<file path="config.mk">
export PLATFORM = ihp-sg13g2
export DESIGN_NAME = mem_port_arbiter
export DESIGN_NICKNAME = d
export VERILOG_FILES = /design/src/rtl/mem_arb_pkg.sv /design/src/rtl/mem_port_arbiter_rr.sv /design/src/rtl/mem_port_arbiter.sv
export SDC_FILE = /design/constraint.sdc
export NUM_CORES = 1
export LEC_CHECK = 0
export ABC_AREA = 1
export BUFFER_PORTS_ARGS = -buffer_cell sg13g2_buf_2
export CAP_MARGIN = 20
export CORE_ASPECT_RATIO = 0.6
export CORE_MARGIN = 30
export CORE_UTILIZATION = 37
export CTS_BUF_LIST = sg13g2_buf_2 sg13g2_buf_4 sg13g2_buf_8
export CTS_CLUSTER_SIZE = 7
export DETAILED_ROUTE_END_ITERATION = 10
export GPL_TIMING_DRIVEN = 0
export SLEW_MARGIN = 40
export SYNTH_ARGS = -nofsm -noshare
export SYNTH_HDL_FRONTEND = slang
export SYNTH_SLANG_ARGS = --single-unit
</file>
<file path="constraint.sdc">
create_clock -name clk -period 1.37 [get_ports clk]
set_input_delay 0.2055 -clock clk [delete_from_list [all_inputs] [get_ports clk]]
set_output_delay 0.2055 -clock clk [all_outputs]
set_load 0.005 [all_outputs]
</file>
<file path="src/rtl/mem_arb_pkg.sv">
// Shared types for the memory port arbiter: FSM states, requester source
// encoding and memory operation lengths.
package mem_arb_pkg;

  typedef enum logic [1:0] {
    IDLE = 2'd0,
    BUSY = 2'd1,
    DONE = 2'd2
  } state_t;

  // Encoding matches the existing core convention: 0 = fetch, 1 = load/store.
  typedef enum logic {
    SRC_INSTR = 1'b0,
    SRC_DATA  = 1'b1
  } src_t;

  localparam logic [1:0] OPLEN_B  = 2'd0;
  localparam logic [1:0] OPLEN_H  = 2'd1;
  localparam logic [1:0] OPLEN_3B = 2'd2;
  localparam logic [1:0] OPLEN_W  = 2'd3;

endpackage

</file>
<file path="src/rtl/mem_port_arbiter_rr.sv">
// Two-way round-robin pick: a lone request wins outright, a tie goes to the
// source that did not win last time.
module rr_arbiter_2
  import mem_arb_pkg::*;
(
  input  logic [1:0] req,   // [0] = instr, [1] = data
  input  src_t       last,
  output logic       grant,
  output src_t       src
);

  always_comb begin
    grant = |req;
    src   = SRC_INSTR;
    if (req == 2'b11) begin
      src = (last == SRC_INSTR) ? SRC_DATA : SRC_INSTR;
    end else if (req[1]) begin
      src = SRC_DATA;
    end
  end

endmodule

</file>
<file path="src/rtl/mem_port_arbiter.sv">
// Shares one memory request port between instruction fetch and load/store.
// Round-robin grant, hold until memory answers or the watchdog fires, then a one-cycle valid.
module mem_port_arbiter
  import mem_arb_pkg::*;
#(
  parameter int                ADDR_W         = 32,
  parameter int                DATA_W         = 32,
  parameter int                TIMEOUT_CYCLES = 1024,
  parameter logic [DATA_W-1:0] TIMEOUT_DATA   = DATA_W'(32'hDEADBEEF)
) (
  input  logic              clk,
  input  logic              rst,
  input  logic              i_req,
  input  logic [ADDR_W-1:0] i_addr,
  output logic              i_valid,
  output logic [DATA_W-1:0] i_rdata,
  input  logic              d_req,
  input  logic [ADDR_W-1:0] d_addr,
  input  logic [1:0]        d_oplen,
  input  logic              d_we,
  input  logic [DATA_W-1:0] d_wdata,
  output logic              d_valid,
  output logic [DATA_W-1:0] d_rdata,
  output logic              m_enable,
  output logic [ADDR_W-1:0] m_addr,
  output logic [1:0]        m_oplen,
  output logic              m_we,
  output logic [DATA_W-1:0] m_wdata,
  input  logic              m_valid,
  input  logic [DATA_W-1:0] m_rdata,
  output logic              err_timeout,
  output logic              last_src,
  output state_t            fsm_state
);

  localparam int              WD_W    = $clog2(TIMEOUT_CYCLES + 1);
  localparam logic [WD_W-1:0] WD_LAST = WD_W'(TIMEOUT_CYCLES - 1);
  localparam logic [WD_W-1:0] WD_MAX  = WD_W'(TIMEOUT_CYCLES);

  state_t            state, state_nx;
  src_t              src_q, last_q, pick_src;
  logic              pick;
  logic [WD_W-1:0]   wd_cnt;
  logic              wd_expired;
  logic [DATA_W-1:0] result;
  logic              timed_out;

  rr_arbiter_2 u_rr (
    .req   ({d_req, i_req}),
    .last  (last_q),
    .grant (pick),
    .src   (pick_src)
  );

  // The current BUSY cycle is the TIMEOUT_CYCLES-th one without an answer.
  assign wd_expired = (wd_cnt >= WD_LAST);

  always_ff @(posedge clk) begin
    if (rst) begin
      state <= IDLE;
    end else begin
      state <= state_nx;
    end
  end

  always_comb begin
    state_nx = state;
    case (state)
      IDLE:    if (pick) state_nx = BUSY;
      BUSY:    if (m_valid || wd_expired) state_nx = DONE;
      DONE:    state_nx = IDLE;
      default: state_nx = IDLE;
    endcase
  end

  always_ff @(posedge clk) begin
    if (rst) begin
      src_q     <= SRC_INSTR;
      last_q    <= SRC_DATA;
      m_addr    <= '0;
      m_oplen   <= OPLEN_B;
      m_we      <= 1'b0;
      m_wdata   <= '0;
      wd_cnt    <= '0;
      result    <= '0;
      timed_out <= 1'b0;
    end else begin
      case (state)
        IDLE: begin
          if (pick) begin
            src_q     <= pick_src;
            last_q    <= pick_src;
            wd_cnt    <= '0;
            timed_out <= 1'b0;
            if (pick_src == SRC_INSTR) begin
              m_addr  <= i_addr;
              m_oplen <= OPLEN_W;
              m_we    <= 1'b0;
              m_wdata <= '0;
            end else begin
              m_addr  <= d_addr;
              m_oplen <= d_oplen;
              m_we    <= d_we;
              m_wdata <= d_wdata;
            end
          end
        end
        BUSY: begin
          // A real answer wins over a watchdog expiry in the same cycle.
          if (m_valid) begin
            result <= m_rdata;
          end else if (wd_expired) begin
            result    <= TIMEOUT_DATA;
            timed_out <= 1'b1;
          end
          if (wd_cnt != WD_MAX) wd_cnt <= wd_cnt + 1'b1;
        end
        default: ;
      endcase
    end
  end

  assign m_enable    = (state == BUSY);
  assign i_valid     = (state == DONE) && (src_q == SRC_INSTR);
  assign d_valid     = (state == DONE) && (src_q == SRC_DATA);
  assign i_rdata     = i_valid ? result : '0;
  assign d_rdata     = d_valid ? result : '0;
  assign err_timeout = (state == DONE) && timed_out;
  assign last_src    = last_q;
  assign fsm_state   = state;

endmodule

</file>
==> results of run 1 <==
==> layout by cell type (no fill, tap or decap), drive strengths merged, types with 3 or more instances in the layout <==
master,n
inv,72
nand2,62
a21oi,109
nor3,3
nor2,125
o21ai,62
nand2b,10
tiehi,115
a22oi,33
nor2b,6
nand3,15
dfrbpq,115
buf,431
==> logic make-up after synthesis <==
| family | share of synthesized area |
|---|---|
| AOI/OAI and AO/OA | 0.199 |
| DFF | 0.553 |
| other | 0.000712 |
| and+or+nand+nor | 0.172 |
| xor gates and xnor gates | 0.00142 |
| buffers and inverters | 0.0739 |
==> metrics by stage <==
step	hold WS [ps]	TNS [ps]
floorplan	262	0
global placement	273	0
detailed placement	278	-9140
CTS	59.0	0
global route	55.7	-296
finish	78.0	0
==> what timing repair did <==
item	in CTS	in global routing
setup endpoints to repair	105	111
gates resized for setup	34	59
setup buffers	10	10
pin swaps	3	7
hold buffers	0	0
==> flip-flops by register name, indices dropped and copies added, names as in the netlist <==
signal,count
m_addr,32
m_wdata,32
result,32
wd_cnt,11
fsm_state,2
m_oplen,2
last_src,1
m_we,1
src_q,1
timed_out,1
==> final cells by class <==
cell class	count	area, sq um
fill	1503	11100
sequential	115	5650
inverter	59	354
buffer	46	484
tie	115	835
multi-input combinational	430	3910
clock inverter	13	70.8
timing repair buffer	336	3100
clock buffer	49	1160
==> metal layers <==
metal / track usage / wire (um)
Metal2: 0.187 / 17400
Metal4: 0 / 452
Metal3: 0.152 / 16400
Metal5: 0 / 0
==> power groups by stage <==
stage          sequential, mW  combinational [mW]  clock (mW)
2_1_floorplan            4.93               0.423           0
3_3_place_gp             4.94               0.835           0
6_report                 4.91               0.944        3.88
5_1_grt                  4.93                1.05        4.08
3_5_place_dp             4.94               0.895           0
4_1_cts                  4.91               0.912        3.91
==> path summary, 6_finish.rpt <==
check	from	to	slack [ps]	depth (start not counted)
worst min-delay path	d_addr[6]	m_addr[6]	80	3
worst min register to register	result[22]	result[22]	280	2
worst max-delay path	fsm_state[0]	d_rdata[10]	60	8
worst max register to register	wd_cnt[7]	result[9]	60	10
==> worst min-delay path, delay by kind of cell <==
family	cells	cell delay [ps]
and+or+nand+nor	1	40
buffers and inverters	1	60
AOI/OAI and AO/OA	1	50
==> flow_metrics.py, run 1 <==
metrics = {
    "floorplanning": {
        "start_util": 0.382,
        "io_pins": 274,
        "dieHeight_um": 189,
        "tap_cells": 0,
        "num_rows": 33,
        "core_area_sq_um": 26600,
        "dieArea_sq_um": 51700,
        "dieWidth_um": 274,
    },
    "hold_path": {
        "hp-class": "input pin to flip-flop",
    },
    "pwr": {
        "p_leak_nw": 791,
        "clkPwrFrac": 0.398,
        "p_sw_mw": 1.86,
        "p_total_mw": 9.73,
        "p_comb_frac": 0.097,
        "internal_power_mw": 7.87,
        "sequentialPowerShare": 0.505,
        "vdd_ir_drop_max_v": 0.0186,
        "powerDensity_nw_per_um2": 626,
        "sw_frac_of_total": 0.191,
    },
    "worst_setup_path": {
        "cp_slowest_stage_delay_ps": 210,
        "path_class": "flip-flop to output pin",
        "worst_ep_arrival_time_ps": 1110,
        "worst_ep_required_time_ps": 1160,
        "cp-end-kind": "output pin",
        "cp_slowest_cell": "dfrbpq_2",
        "cp_cell_sequence": "inv_4 -> nand2_2 -> nor2_2 -> inv_4 -> buf_8 -> buf_8 -> nor2_2 -> buf_2",
        "path_buf_inv": 5,
        "critPathTopFamily": "buffers and inverters",
        "start_kind": "flip-flop",
        "path_max_fanout": 8,
    },
    "sta": {
        "worst_slack_ps": 55.5,
        "skew_ps": 8.20,
        "grt_setup_unrepaired": "yes",
        "min_period_ps": 1310,
        "relSlewSlack": 0.908,
        "drv_fanout": 1,
        "drv_slew": 0,
        "setup_viol": 0,
        "timing_hold_violations_final": 0,
        "worst_slew_pin_slew_ps": 231,
        "period_share": 0.959,
        "max_freq_mhz": 761,
    },
    "cts": {
        "cts_buffers": 49,
        "clk_pin_slew_ps": 30,
        "clock-sinks": 115,
        "clkLatencyLatePin_ps": 300,
        "cts_tree": "done",
        "clock_path_buffers": 3,
        "cts-root-buf": "buf_8",
        "cts_htree_levels": 5,
    },
    "cells_and_area": {
        "design_area_sq_um": 15600,
        "antennaDiodeCount": 0,
        "drive_above_1_share": 0.377,
        "fin_util": 0.584,
        "area_growth_pct": 52.6,
        "final_nets": 1288,
        "finalNonFillerCells": 1163,
    },
    "yosys": {
        "synth_commonest_cells": "nor2_1 (120), dfrbpq_1 (115), a21oi_1 (89)",
        "netlist_area_sq_um": 10200,
        "synth.largest_area_cell": "dfrbpq_1",
        "ys_ff_latch": 115,
        "synth_area_leaders": "dfrbpq_1 (55%), nor2_1 (8.5%), a21oi_1 (7.9%)",
        "synth.most_common_cell": "nor2_1",
        "netlist-cell-type-count": 27,
        "avgSynthCellArea_sq_um": 15.7,
        "synth_top_cell_area_share": 0.553,
        "synth_cells": 651,
        "ys.flop_type": "dfrbpq_1",
        "synth_warnings": 1,
        "ys_seq_area_frac": 0.553,
    },
    "grt": {
        "grt_use_total": 0.0841,
        "grt_overflow": 0,
        "antenna_found_initial": 0,
        "grt_max_degree": 17,
        "grt_pass1_vias": 6389,
        "grt_pass1_wl_um": 48500,
    },
    "run_status": {
        "status": "complete, but fails checks",
        "violations": "fanout limit",
    },
    "placement": {
        "io_buffer_count": 272,
        "postPlaceCellArea_sq_um": 13800,
        "dp_hpwl_um": 28400,
        "dpl.cell_count": 1082,
        "post-place-ws_ps": -340,
        "place.gp.congestion": 0.619,
    },
    "routing": {
        "routed_wl_um": 34200,
        "drt-vias-per-instance": 4.99,
        "drc": 0,
        "ant_nets": 0,
        "firstDrtPassIters": 4,
        "vias": 5803,
        "wl_per_cell_um": 29.4,
        "drtIter0Drc": 253,
    },
    "flow_run": {
        "cap_violations": 0,
    },
}
No activity file was read; power rests on OpenSTA's default activity.
==> inputs of run 2 (changes only) <==
Settings changed: CORE_UTILIZATION 37 to 31.
==> run 2 against run 1 <==
  * The run still ends with fanout limit unresolved
  * Final cell count fell by 0.26%
  * Design area barely moved
  * Flip-flop and latch count did not move
  * Critical endpoint is now i_rdata[27]
  * Largest power group unchanged
==> flow_metrics.py, run 2 (same netlist as run 1, synthesis figures left out) <==
metrics = {
    "sta": {
        "grt_setup_unrepaired": "yes",
        "drv_slew": 0,
        "skew_ps": 10.5,
        "worst_slew_pin_slew_ps": 239,
        "setup_viol": 0,
        "whs_ps": 75.6,
        "worst_slack_ps": 58.0,
        "min_period_ps": 1310,
        "timing_hold_violations_final": 0,
        "max_freq_mhz": 762,
        "period_share": 0.958,
        "relSlewSlack": 0.905,
        "drv_fanout": 1,
    },
    "cells_and_area": {
        "mostFrequentLayoutCell": "buf_2",
        "layout_common_cells": "buf_2 (289), tiehi (115), dfrbpq_1 (107)",
        "fillCellCount": 2003,
        "antennaDiodeCount": 0,
        "top_regs": "m_addr (32), m_wdata (32), result (32)",
        "final_nets": 1285,
        "finalNonFillerCells": 1160,
        "regArea_sq_um": 5650,
        "area_growth_pct": 52.8,
        "multi_input_area_sq_um": 3910,
        "fin_util": 0.476,
        "drive_above_1_share": 0.379,
    },
    "routing": {
        "routed_wl_um": 34300,
        "drc": 0,
        "dr_wl_metal3_um": 16700,
        "metal4WireLength_um": 425,
        "firstDrtPassIters": 4,
        "vias": 5886,
        "ant_nets": 0,
        "drtIter0Drc": 211,
        "drt-vias-per-instance": 5.07,
        "metal2Wirelength_um": 17100,
        "wl_per_cell_um": 29.5,
    },
    "placement": {
        "dpl.cell_count": 1082,
        "dp_hpwl_um": 28300,
        "place.gp.congestion": 0.626,
        "post-place-ws_ps": -298,
        "io_buffer_count": 272,
    },
    "floorplanning": {
        "num_rows": 37,
        "start_util": 0.312,
        "core_area_sq_um": 32700,
        "dieArea_sq_um": 58900,
        "dieHeight_um": 200,
        "dieWidth_um": 294,
        "tap_cells": 0,
        "io_pins": 274,
    },
    "run_status": {
        "violations": "fanout limit",
        "status": "complete, but fails checks",
    },
    "grt": {
        "grt_pass1_vias": 6427,
        "grtUsagemetal2": 0.167,
        "grt_use_total": 0.0747,
        "grt_max_degree": 17,
        "grt_use_metal4": 0,
        "grt_most_used_layer": "Metal2",
        "use_metal3": 0.135,
        "antenna_found_initial": 0,
        "grt_pass1_wl_um": 48500,
        "grt_overflow": 0,
    },
    "worst_setup_path": {
        "start_kind": "flip-flop",
        "path_max_fanout": 8,
        "worst_ep_arrival_time_ps": 1110,
        "ff2ff_path_depth": 11,
        "worst_ep_required_time_ps": 1160,
        "cp-end-kind": "output pin",
        "path_class": "flip-flop to output pin",
    },
    "flow_run": {
        "cap_violations": 0,
    },
    "hold_path": {
        "hp-class": "input pin to flip-flop",
        "whs_path_depth": 3,
    },
    "cts": {
        "cts-root-buf": "buf_8",
        "clock-sinks": 115,
        "clock_path_buffers": 3,
        "cts_htree_levels": 5,
        "clkLatencyLatePin_ps": 300,
        "cts_tree": "done",
        "clk_pin_slew_ps": 20,
        "cts_buffers": 49,
    },
    "pwr": {
        "powerDensity_nw_per_um2": 625,
        "p_leak_nw": 1160,
        "vdd_ir_drop_max_v": 0.00909,
    },
}
## run 2: report_power, final
group / switching, mW / internal (mW) / total [mW]
Clock: 1.23 / 2.64 / 3.87
Combinational: 0.555 / 0.394 / 0.948
Sequential: 0.0737 / 4.84 / 4.91
## run 2: metrics by stage
stage	TNS, ps	area (sq um)	total power, mW
global placement	0	13500	5.78
floorplan	0	11000	5.35
global route	-363	15600	10.1
CTS	0	15200	9.75
finish	0	15600	9.73
detailed placement	-9000	13800	5.84
## run 2: critical path: stages (launching register included)
cell and delay [ps]:
dfrbpq_2 210, inv_4 40, nand2_2 70, nor2_2 100
inv_4 60, buf_2 90, buf_8 80, nor2_1 70
buf_2 100
## run 2: final cells by class
type	instances	area share
buffer	46	0.0315
clock buffer	49	0.0742
clock inverter	13	0.00455
inverter	59	0.0227
multi-input combinational	430	0.251
sequential	115	0.363
tie	115	0.0536
timing repair buffer	333	0.199
## run 2: what timing repair did
item                                    CTS  global route
endpoints found under the hold margin     0             0
endpoints found under the setup margin  113           116
pin swaps                                 3             6
hold buffers                              0             0
resized for setup                        32            63
setup buffers                             9             9
## run 2: per-layer routing
layer | vias to the layer above | part of all wire
Metal1 | 3144 | -
Metal2 | 2677 | 0.50
Metal3 | 65 | 0.49
Metal4 | 0 | 0.012
Metal5 | - | 0
## run 2: path summary, 6_finish.rpt
kind	startpoint	end	slack (ps)
max	fsm_state[0]	i_rdata[27]	60
min	d_addr[4]	m_addr[4]	80
max reg2reg	wd_cnt[7]	result[15]	90
min reg2reg	result[14]	result[14]	280
==> inputs of run 3 (changes only) <==
Settings changed: BUFFER_PORTS_ARGS -buffer_cell sg13g2_buf_2 to not set, CORE_MARGIN 30 to 20, DONT_BUFFER_PORTS set to 1.
==> run 3 against run 2 <==
  * The flow still finishes with violations (fanout limit)
  * Design area fell by 13%
  * Combinational power fell by 24%
  * Largest power group unchanged
  * Highest routed layer unchanged
  * Critical endpoint is now d_rdata[7]
  * First-iteration DRC count rose by 27%
  * Clock power barely moved
==> flow_metrics.py, run 3 (same netlist as run 1, synthesis figures left out) <==
metrics = {
    "run_status": {
        "status": "complete, but fails checks",
        "violations": "fanout limit",
    },
    "floorplanning": {
        "dieHeight_um": 180,
        "num_rows": 36,
        "core_area_sq_um": 31800,
        "tap_cells": 0,
        "io_pins": 274,
        "dieWidth_um": 274,
        "start_util": 0.320,
        "dieArea_sq_um": 49500,
    },
    "routing": {
        "wl_per_cell_um": 33.2,
        "routed_wl_um": 30100,
        "ant_nets": 0,
        "firstDrtPassIters": 4,
        "drt-vias-per-instance": 5.65,
        "drtIter0Drc": 267,
        "drc": 0,
        "vias": 5136,
    },
    "pwr": {
        "sw_frac_of_total": 0.190,
        "clkPwrFrac": 0.406,
        "internal_power_mw": 7.73,
        "p_comb_frac": 0.075,
        "powerDensity_nw_per_um2": 705,
        "sequentialPowerShare": 0.519,
        "vdd_ir_drop_max_v": 0.0109,
        "p_leak_nw": 1220,
        "p_sw_mw": 1.82,
    },
    "cells_and_area": {
        "top_regs": "m_addr (32), m_wdata (32), result (32)",
        "drive_above_1_share": 0.210,
        "fillCellCount": 1932,
        "multi_input_area_sq_um": 3990,
        "layout_common_cells": "tiehi (115), dfrbpq_1 (106), a21oi_1 (89)",
        "antennaDiodeCount": 0,
        "mostFrequentLayoutCell": "tiehi",
        "regArea_sq_um": 5650,
        "area_growth_pct": 32.9,
        "final_nets": 1034,
        "finalNonFillerCells": 909,
    },
    "worst_setup_path": {
        "path_class": "flip-flop to output pin",
        "worst_ep_required_time_ps": 1160,
        "start_kind": "flip-flop",
        "worst_ep_arrival_time_ps": 1080,
        "cp-end-kind": "output pin",
        "path_max_fanout": 8,
    },
    "placement": {
        "place.gp.congestion": 0.629,
        "io_buffer_count": 0,
        "dp_hpwl_um": 24000,
        "dpl.cell_count": 808,
    },
    "cts": {
        "clock_path_buffers": 3,
        "clkLatencyLatePin_ps": 300,
        "cts-root-buf": "buf_8",
        "cts_tree": "done",
        "clock-sinks": 115,
        "cts_htree_levels": 5,
        "cts_buffers": 49,
        "clk_pin_slew_ps": 20,
    },
    "sta": {
        "drv_fanout": 1,
        "drv_slew": 0,
        "skew_ps": 6.86,
        "worst_slew_pin_slew_ps": 260,
        "setup_viol": 0,
        "grt_setup_unrepaired": "yes",
        "period_share": 0.940,
        "min_period_ps": 1290,
        "relSlewSlack": 0.896,
        "max_freq_mhz": 776,
        "finalSetupTns_ps": 0,
        "timing_hold_violations_final": 0,
    },
    "grt": {
        "antenna_found_initial": 0,
        "grt_use_total": 0.0773,
        "grt_overflow": 0,
        "grt_max_degree": 17,
        "grt_pass1_vias": 5251,
        "grt_pass1_wl_um": 42400,
    },
    "hold_path": {
        "hp-class": "input pin to flip-flop",
    },
    "flow_run": {
        "cap_violations": 0,
    },
}
==> run 3: cell types whose count changed in the layout (fill, tap and decap cells not counted), sizes merged <==
cell | before | now
buf | 428 | 161
dlygate4sd3 | 0 | 16
==> run 3: path summary, 6_finish.rpt <==
kind / start / endpoint / slack (ps) / depth (start not counted)
min reg2reg: result[14] / result[14] / 280 / 2
max reg2reg: fsm_state[0] / result[6] / 80 / 10
max: fsm_state[0] / d_rdata[7] / 80 / 7
min: d_addr[30] / m_addr[30] / 20 / 2
==> run 3: power by group through the flow <==
stage | clock [mW] | combinational [mW] | sequential (mW)
2_1_floorplan | 0 | 0.423 | 4.93
3_3_place_gp | 0 | 0.553 | 4.99
3_5_place_dp | 0 | 0.615 | 4.99
4_1_cts | 3.94 | 0.671 | 4.96
5_1_grt | 4.12 | 0.801 | 4.97
6_report | 3.88 | 0.719 | 4.96
==> run 3: layout make-up <==
type                       instances  area share
clock inverter                    13     0.00523
multi-input combinational        430       0.295
inverter                          59      0.0261
timing repair buffer              82      0.0725
sequential                       115       0.417
tie                              115      0.0616
buffer                            46      0.0374
clock buffer                      49      0.0853
==> run 3: layer usage <==
layer	routed length, um	global-route usage	up-vias
Metal1	-	-	2652
Metal5	0	0	-
Metal2	16000	0.183	2391
Metal4	901	0.00365	0
Metal3	13300	0.129	93
==> run 3: what timing repair did <==
action                                  CTS  global route
endpoints found under the hold margin    15             1
setup buffers                             8            13
pin swaps                                 5             8
hold buffers                             15             1
resized for setup                        59            68
endpoints found under the setup margin  127           127
==> run 3: critical path, cell delays in order (launching register included) <==
cell and delay (ps):
dfrbpq_2 220, inv_4 40, nand2_2 70, nor2_2 120, inv_4 70, buf_2 100
buf_8 100, nor2_2 80
==> run 3: per-stage QoR <==
step	instance area (sq um)	power, mW	worst slack [ps]	util	hold WS, ps
final	13500	9.55	82.0	0.426	21.9
after global routing	13500	9.89	-14.4	0.426	1.33
after CTS	13100	9.57	0.0455	0.410	0.158
after detailed placement	11300	5.61	-343	0.356	274
after global placement	11000	5.54	69.7	0.346	273
after floorplan	11000	5.35	335	-	262
